### src/rtl/link_tx_if.sv
// Flit handshake bundle for link_tx: the local FWFT fifo read side plus the
// downstream link (push side and returned credit pulse).
interface link_tx_if #(
  parameter int DATA_WIDTH = 64
);
  logic                  fifo_empty;
  logic [DATA_WIDTH-1:0] fifo_dout;
  logic                  fifo_pop;
  logic                  link_valid;
  logic [DATA_WIDTH-1:0] link_data;
  logic                  credit_in;

  modport master (
    input  fifo_empty, fifo_dout, credit_in,
    output fifo_pop, link_valid, link_data
  );

  modport slave (
    output fifo_empty, fifo_dout, credit_in,
    input  fifo_pop, link_valid, link_data
  );
endinterface

### src/rtl/link_tx.sv
// Output-side link transmitter: drains the port fifo onto the inter-router
// link under credit flow control, starting new packets only when granted.
//
// state    | meaning
// ---------+-------------------------------------------------------------
// S_IDLE   | at a packet boundary; a flit is sent only with grant_i
// S_IN_PKT | wormhole packet open; flits flow regardless of grant_i
module link_tx #(
  parameter int DATA_WIDTH = 64,
  parameter int CREDITS    = 8,
  parameter int CNT_WIDTH  = $clog2(CREDITS + 1)
) (
  input  logic                 clk_i,
  input  logic                 reset_i,
  input  logic                 grant_i,
  link_tx_if.master            bus,
  output logic [CNT_WIDTH-1:0] credit_count_o,
  output logic                 busy_o,
  output logic                 credit_err_o
);

  typedef enum logic {
    S_IDLE   = 1'b0,
    S_IN_PKT = 1'b1
  } state_e;

  localparam logic [1:0] FT_HEAD   = 2'b10;
  localparam logic [1:0] FT_TAIL   = 2'b01;
  localparam logic [CNT_WIDTH-1:0] CREDITS_C = CNT_WIDTH'(CREDITS);
  localparam logic [CNT_WIDTH-1:0] ONE_C     = CNT_WIDTH'(1);

  state_e                  state_q, state_d;
  logic [CNT_WIDTH-1:0]    credit_q, credit_d;
  logic                    err_q, err_d;
  logic                    valid_q, valid_d;
  logic [DATA_WIDTH-1:0]   data_q, data_d;
  logic                    fire;
  logic [1:0]              ftype;

  assign ftype = bus.fifo_dout[DATA_WIDTH-1 -: 2];
  assign fire  = !bus.fifo_empty && (credit_q != '0) &&
                 ((state_q == S_IN_PKT) || grant_i);

  // Gate with reset so no pop escapes while the block is held in reset.
  assign bus.fifo_pop   = fire && reset_i;
  assign bus.link_valid = valid_q;
  assign bus.link_data  = data_q;
  assign credit_count_o = credit_q;
  assign busy_o         = (state_q == S_IN_PKT);
  assign credit_err_o   = err_q;

  always_ff @(posedge clk_i or negedge reset_i) begin
    if (!reset_i) begin
      state_q  <= S_IDLE;
      credit_q <= CREDITS_C;
      err_q    <= 1'b0;
      valid_q  <= 1'b0;
      data_q   <= '0;
    end else begin
      state_q  <= state_d;
      credit_q <= credit_d;
      err_q    <= err_d;
      valid_q  <= valid_d;
      data_q   <= data_d;
    end
  end

  always_comb begin
    state_d  = state_q;
    credit_d = credit_q;
    err_d    = err_q;
    valid_d  = 1'b0;
    data_d   = data_q;

    if (fire) begin
      valid_d = 1'b1;
      data_d  = bus.fifo_dout;
      // Stray body/tail in S_IDLE and stray head in S_IN_PKT pass through.
      case (state_q)
        S_IDLE:   if (ftype == FT_HEAD) state_d = S_IN_PKT;
        S_IN_PKT: if (ftype == FT_TAIL) state_d = S_IDLE;
        default:  state_d = S_IDLE;
      endcase
    end

    case ({fire, bus.credit_in})
      2'b10: credit_d = credit_q - ONE_C;
      2'b01: begin
        if (credit_q == CREDITS_C) err_d = 1'b1;
        else                       credit_d = credit_q + ONE_C;
      end
      default: credit_d = credit_q;
    endcase
  end

endmodule

### src/flat_wrapper.sv
// flat-port wrapper written by rule: the top's interface ports become plain ports
module link_tx_flat 
#(
  parameter int DATA_WIDTH = 64,
  parameter int CREDITS    = 8,
  parameter int CNT_WIDTH  = $clog2(CREDITS + 1)
)
  (clk_i, reset_i, grant_i, credit_count_o, busy_o, credit_err_o, bus_fifo_empty, bus_fifo_dout, bus_credit_in, bus_fifo_pop, bus_link_valid, bus_link_data);
  link_tx_if #(.DATA_WIDTH(DATA_WIDTH)) bus_i ();
  input  logic clk_i;
  input  logic reset_i;
  input  logic grant_i;
  output logic [CNT_WIDTH-1:0] credit_count_o;
  output logic busy_o;
  output logic credit_err_o;
  input wire logic [$bits(bus_i.fifo_empty)-1:0] bus_fifo_empty;
  input wire logic [$bits(bus_i.fifo_dout)-1:0] bus_fifo_dout;
  input wire logic [$bits(bus_i.credit_in)-1:0] bus_credit_in;
  output wire logic [$bits(bus_i.fifo_pop)-1:0] bus_fifo_pop;
  output wire logic [$bits(bus_i.link_valid)-1:0] bus_link_valid;
  output wire logic [$bits(bus_i.link_data)-1:0] bus_link_data;
  assign bus_i.fifo_empty = bus_fifo_empty;
  assign bus_i.fifo_dout = bus_fifo_dout;
  assign bus_i.credit_in = bus_credit_in;
  assign bus_fifo_pop = bus_i.fifo_pop;
  assign bus_link_valid = bus_i.link_valid;
  assign bus_link_data = bus_i.link_data;
  link_tx #(.DATA_WIDTH(DATA_WIDTH), .CREDITS(CREDITS), .CNT_WIDTH(CNT_WIDTH)) u_core (.clk_i(clk_i), .reset_i(reset_i), .grant_i(grant_i), .bus(bus_i), .credit_count_o(credit_count_o), .busy_o(busy_o), .credit_err_o(credit_err_o));
endmodule
### config.mk
export PLATFORM = ihp-sg13g2
export DESIGN_NAME = link_tx_flat
export DESIGN_NICKNAME = d
export VERILOG_FILES = /design/src/rtl/link_tx_if.sv /design/src/rtl/link_tx.sv /design/src/flat_wrapper.sv
export SDC_FILE = /design/constraint.sdc
export NUM_CORES = 1
export LEC_CHECK = 0
export BUFFER_PORTS_ARGS = -buffer_cell sg13g2_buf_2
export CORE_MARGIN = 35
export CORE_UTILIZATION = 48
export DETAILED_ROUTE_END_ITERATION = 16
export PLACE_DENSITY = 0.91
export SYNTH_ARGS = -nofsm -noshare
export SYNTH_HDL_FRONTEND = slang
export SYNTH_SLANG_ARGS = --single-unit
### constraint.sdc
create_clock -name clk_i -period 1.3 [get_ports clk_i]
set_input_delay 0.065 -clock clk_i [delete_from_list [all_inputs] [get_ports clk_i]]
set_output_delay 0.065 -clock clk_i [all_outputs]
set_load 0.03 [all_outputs]
==> results of run 1 <==
[cell type report]
class / count / area share
multi-input cells: 108 / 0.191
inverters: 8 / 0.00522
clock inverters: 9 / 0.00588
repair buffers: 252 / 0.333
clock buffers: 17 / 0.0470
flip-flops and latches: 71 / 0.418
[timing repair]
action / in CTS / in global routing
endpoints found under the setup margin: 1 / 22
hold endpoints to repair: 67 / 0
resized for setup: 5 / 8
gates cloned: 0 / 0
pin swaps: 1 / 2
hold buffers: 66 / 0
setup buffers: 3 / 10
[layer usage]
layer	wire length, um	vias to the layer above	global-route usage
Metal5	0	-	0
Metal4	556	0	0.00254
Metal3	6900	81	0.103
Metal2	9420	1217	0.190
Metal1	-	1291	-
[flip-flops by register name, summed over array words and instances (netlist names)]
name and cells:
u_core.bus.link_valid 1, u_core.credit_count_o 4, u_core.credit_err_o 1, u_core.busy_o 1, u_core.bus.link_data 64
[final timing paths]
kind	slack, ns	startpoint	to	cells after the start
min in group asynchronous	0.38	reset_i	u_core.bus.link_data[19]	2
max in group asynchronous	0.34	reset_i	u_core.bus.link_data[58]	5
hold reg to reg	0.29	u_core.credit_err_o	u_core.credit_err_o	1
setup reg to reg	0.07	u_core.busy_o	u_core.bus.link_data[1]	6
hold / removal	0.09	grant_i	u_core.busy_o	5
setup / recovery	0.07	u_core.busy_o	u_core.bus.link_data[1]	6
[where the power goes]
group,switching (W),internal [W]
Combinational,0.00129,0.00104
Clock,0.000593,0.000946
Sequential,0.000241,0.00378
Total,0.00212,0.00576
[placed cells by master, fill, tap and decap left out]
master         count
and2_1             1
buf_2            143
a21o_1             2
buf_1             38
dlygate4sd3_1     66
dfrbpq_1          66
buf_4              3
nand2_1            4
nand3_1            7
nor4_1             1
buf_16             1
buf_8             18
a22oi_1            1
nor3_2             1
nor3_1             3
mux2_1            64
o21ai_1            4
inv_1             17
dfrbpq_2           5
or4_1              2
nand4_1            2
or2_1              1
nand2b_1           1
a21oi_1            5
a221oi_1           2
nor2_1             6
and4_1             1
[cell usage after synthesis (all sizes together)]
master and n:
dfrbpq 71, mux2 64, buf 10, inv 8, nand3 7, nor2 6
a21oi 5, nand2 4, nor3 4, o21ai 4, a21o 2, a221oi 2
nand4 2, or4 2, a22oi 1, and2 1, and4 1, nand2b 1
nor4 1, or2 1
[worst register-to-register path: cells and delay by family (launching register included)]
kind,cells,stage delay (ns)
buffers and inverters,4,0.52
muxes,1,0.23
DFF,1,0.19
AOI/OAI and AO/OA,1,0.17
[stage by stage]
step / hold WS [ns] / utilization / cell area [sq um] / setup slack (ns) / power, W
5_1_grt: 0.0808 / 0.773 / 8340 / 0.00447 / 0.00820
2_1_floorplan: 0.146 / - / 5380 / 0.163 / 0.00537
3_5_place_dp: 0.252 / 0.617 / 6650 / 0.0876 / 0.00613
3_3_place_gp: 0.233 / 0.616 / 6640 / 0.193 / 0.00607
4_1_cts: 0.0800 / 0.762 / 8220 / 0.00632 / 0.00782
6_report: 0.0914 / 0.773 / 8340 / 0.0735 / 0.00789
[cells by family after synthesis]
family	Yosys count	share of synthesized area
flip-flops	71	0.646
buffers and inverters	18	0.0583
AND/OR/NAND/NOR	30	0.0526
multiplexers	64	0.216
AO/OA/AOI/OAI	14	0.0273
==> impl_metrics.ini, run 1 <==
[critical_path]
crit_top_cell = buf_1
cp.required_ns = 1.51
critPathLaunchType = flip-flop
cp_cell_sequence = inv_1 > a221oi_1 > buf_1 > buf_2 > buf_1 > mux2_1
worstSetupPathType = reg2reg
critPathTopFamily = buffers and inverters
worstPathArrival_ns = 1.43
crit_slowest_cell = buf_1
cp.buffers_inverters = 4
worstSetupEndpointType = flip-flop
crit_path_max_incr_delay_ns = 0.24
critical_path.max_fanout = 8

[finish]
ff_latch_area_sq_mm = 0.00349
fin_nets = 527
drive_gt1_frac = 0.368
area_growth_pct = 54.8
stdcell_count = 465
multi_input_area_sq_mm = 0.00159
fill_cells = 387
antenna_cells = 0

[clocking]
numCtsBuffers = 17
cts_root_buf = buf_4
path_clk_slew_ns = 0.03
cts_max_level = 4
insertion_delay_ns = 0.33
cts.sinks = 71
cts_buffer_depth = 2
cts_tree = built

[routing]
routed_wirelength_um = 16900
firstDrtPassIters = 4
num_vias = 2589
wl_per_cell_um = 36.3
ant_nets = 0
drc = 0
drtIter0Drc = 156
viasPerCell = 5.57

[synthesis]
yosysSeqAreaShare = 0.646
synth_nets = 266
synth_cell_types = 24
netlist.area_leader.share = 0.646
yosysTopAreaCell = dfrbpq_1
ys_seq_elements = 71
yosys-top-cells-area = dfrbpq_1, mux2_1, buf_16
yosys_warnings = 1
syn_area_sq_mm = 0.00538
synth.avg_cell_area_sq_um = 27.3
syn_inst = 197

[die]
start_util = 0.499
die_w_um = 176
die-area_sq_mm = 0.0309
fp.dieH_um = 176
io_pins = 141
core_region_area_sq_mm = 0.0108
taps = 0
row_count = 27

[timing]
rsz0062_at_grt = no
finalHoldViolCount = 0
tightest_slew_ns = 0.237
post-route-period-util = 0.943
setup_tns_ns = 0
finalMaxSlewViolations = 0
setup_viol = 0
max_freq_mhz = 815
finalCriticalPeriod_ns = 1.23
clock_skew_ns = 0.00477
drv_fanout = 1
slew_headroom = 0.905

[grt]
antenna_found_initial = 0
grt_pass1_vias = 2694
grt_max_degree = 17
gr-total-overflow = 0
grt_util_all_layers = 0.0716
grt_pass1_wl_um = 23500

[min_path]
worstHoldPathType = in2reg

[pwr]
p_leak_nw = 243
irDropWorstVdd_v = 0.00998
power.density_mw_per_mm2 = 946

[place]
gp_congestion = 0.570
placed_cells = 360
dp_hpwl_um = 11600
port_buffers = 140

[run_status]
violations = max-fanout violations
outcome = finished with violations

[job]
maxCapViolations = 0
Power figures use the tool's default switching activity.
==> inputs of run 2 (changes only) <==
- ABC_AREA: unset -> 1
- PLACE_DENSITY: 0.91 -> 0.92
==> impl_metrics.ini, run 2 <==
[finish]
antenna_cells = 0
fill_cells = 339
fin_nets = 507
mostFrequentLayoutCells = buf_2, dfrbpq_1, dlygate4sd3_1, mux2_1, buf_8
drive_gt1_frac = 0.404
post-route-util = 0.806
area_growth_pct = 59.5
final_common_cell = buf_2
largest_reg_flops = 64

[place]
pre_cts_ws_ns = 0.0757
dp_hpwl_um = 11600
port_buffers = 140
gp_congestion = 0.581

[die]
fp.dieH_um = 173
taps = 0
die_w_um = 173
start_util = 0.506
core_region_area_sq_mm = 0.0101
row_count = 26
die-area_sq_mm = 0.0301
io_pins = 141

[routing]
metal2Wirelength_um = 9700
viasPerCell = 5.43
firstDrtPassIters = 4
routed-wl-metal4_um = 173
drc = 0
wl_per_cell_um = 36.2
drtIter0Drc = 138
routed_wirelength_um = 16100
wl_metal3_um = 6250
ant_nets = 0
num_vias = 2417

[grt]
grt_pass1_vias = 2670
grt_max_degree = 17
grt_util_all_layers = 0.0715
gr-total-overflow = 0
antenna_found_initial = 0
grt_pass1_wl_um = 23100

[pwr]
irDropWorstVdd_v = 0.0109
p_leak_nw = 214
power.density_mw_per_mm2 = 921

[synthesis]
syn_inst = 191
synth_comb_area_leader = multiplexers
synth_top_flop_cell = dfrbpq_1
synth_xor_area_frac = 0.0113
synth_compound_area_frac = 0.0191
yosysMostFrequentCell = dfrbpq_1
yosys.area_share.simple = 0.0414
yosys_warnings = 1
yosysTopAreaCell = dfrbpq_1
netlist.area_leader.share = 0.678
ys_seq_elements = 71
synthMuxAreaShare = 0.219
syn_area_sq_mm = 0.00513
synth.avg_cell_area_sq_um = 26.8
synth_cell_types = 20
yosys-top-cells-area = dfrbpq_1, mux2_1, nand2_1
yosysSeqAreaShare = 0.678
synth_nets = 260
synthTopCellsByCount = dfrbpq_1, mux2_1, nand2_1

[clocking]
cts_tree = built
cts_root_buf = buf_4
cts_buffer_depth = 2
insertion_delay_ns = 0.33
cts.sinks = 71
cts_max_level = 4
numCtsBuffers = 17
path_clk_slew_ns = 0.03

[critical_path]
critPathLaunchType = flip-flop
crit_top_cell = buf_8
crit_slowest_cell = dfrbpq_1
r2r-end = u_core.credit_count_o[2]
rrSetupSlack_ns = 0.05
reg2regPathDepth = 10
critical_path.max_fanout = 8
cp_cell_sequence = inv_2 > nand3_1 > nand2_2 > buf_8 > buf_8 > buf_4 > nor2b_2 > buf_8
worstSetupEndpointType = primary output
worstPathArrival_ns = 1.19
worstSetupPathType = reg2out
crit_path_max_incr_delay_ns = 0.21
r2r-start = u_core.credit_count_o[2]
cp.required_ns = 1.24

[run_status]
outcome = finished with violations
violations = max-fanout violations

[timing]
finalHoldViolCount = 0
max_freq_mhz = 797
setup_slack_ns = 0.0447
slew_headroom = 0.905
post-route-period-util = 0.966
finalCriticalPeriod_ns = 1.26
setup_viol = 0
clock_skew_ns = 0.00348
finalMaxSlewViolations = 0
tightest_slew_ns = 0.239
drv_fanout = 1

[job]
maxCapViolations = 0

[min_path]
worstHoldPathType = in2reg
hold_end = u_core.bus.link_valid
whs_path_depth = 5
hold_start = bus_fifo_empty
## run 2: through the flow
stage,hold WS [ns],total power [W],cell area [sq um],instances,TNS (ns)
2_1_floorplan,0.149,0.00498,5130,191,0
3_3_place_gp,0.227,0.00575,6610,350,0
3_5_place_dp,0.249,0.00582,6610,350,0
4_1_cts,0.0207,0.00750,8140,443,0
5_1_grt,0.0357,0.00780,8180,445,-0.00471
6_report,0.0494,0.00753,8180,445,0
## run 2: routing by layer
layer   vias to the layer above  global-route usage  share of wire
Metal1                     1215                   -              -
Metal2                     1176               0.196           0.60
Metal3                       26               0.100           0.39
Metal4                        0                   0          0.011
Metal5                        -                   0              0
## run 2: kinds of logic after synthesis
family | after synthesis
mux | 62
simple gates | 25
compound gates | 10
xor+xnor | 4
buf+inv | 19
flops | 71
## run 2: final cells by class
| cell class | instances | area (sq um) | area share |
|---|---|---|---|
| clock buffer | 17 | 392 | 0.0479 |
| clock inverter | 9 | 49.0 | 0.00599 |
| timing repair buffer | 236 | 2680 | 0.328 |
| inverter | 11 | 65.3 | 0.00799 |
| multi-input combinational | 101 | 1510 | 0.184 |
| sequential | 71 | 3480 | 0.426 |
## run 2: critical path, delay by kind of cell, from the launching register on
kind | cells | cell delay (ns)
buf+inv | 5 | 0.44
simple gates | 3 | 0.21
flops | 1 | 0.21
## run 2: worst max path at each step
stage	startpoint	to	slack, ns	cells past startpoint
2_1_floorplan	u_core.credit_count_o[0]	u_core.bus.link_data[10]	0.17	7
4_1_cts	u_core.busy_o	bus_fifo_pop	0.006	8
5_1_grt	u_core.credit_count_o[1]	bus_fifo_pop	-0.005	8
3_5_place_dp	u_core.credit_count_o[0]	u_core.credit_count_o[2]	0.08	10
6_report	u_core.credit_count_o[1]	bus_fifo_pop	0.04	8
3_3_place_gp	u_core.credit_count_o[0]	u_core.credit_count_o[1]	0.18	9
## run 2: power by group
part,internal [W],total [W],switching (W)
combinational,0.000910,0.00207,0.00116
clock,0.000946,0.00155,0.000600
sequential,0.00369,0.00391,0.000220
## run 2: timing repair
action	in CTS	in global routing
endpoints found under the hold margin	65	0
gates resized for setup	5	5
hold buffers	65	0
pin swaps	1	2
cloned	0	0
setup buffers	2	2
endpoints found under the setup margin	1	5
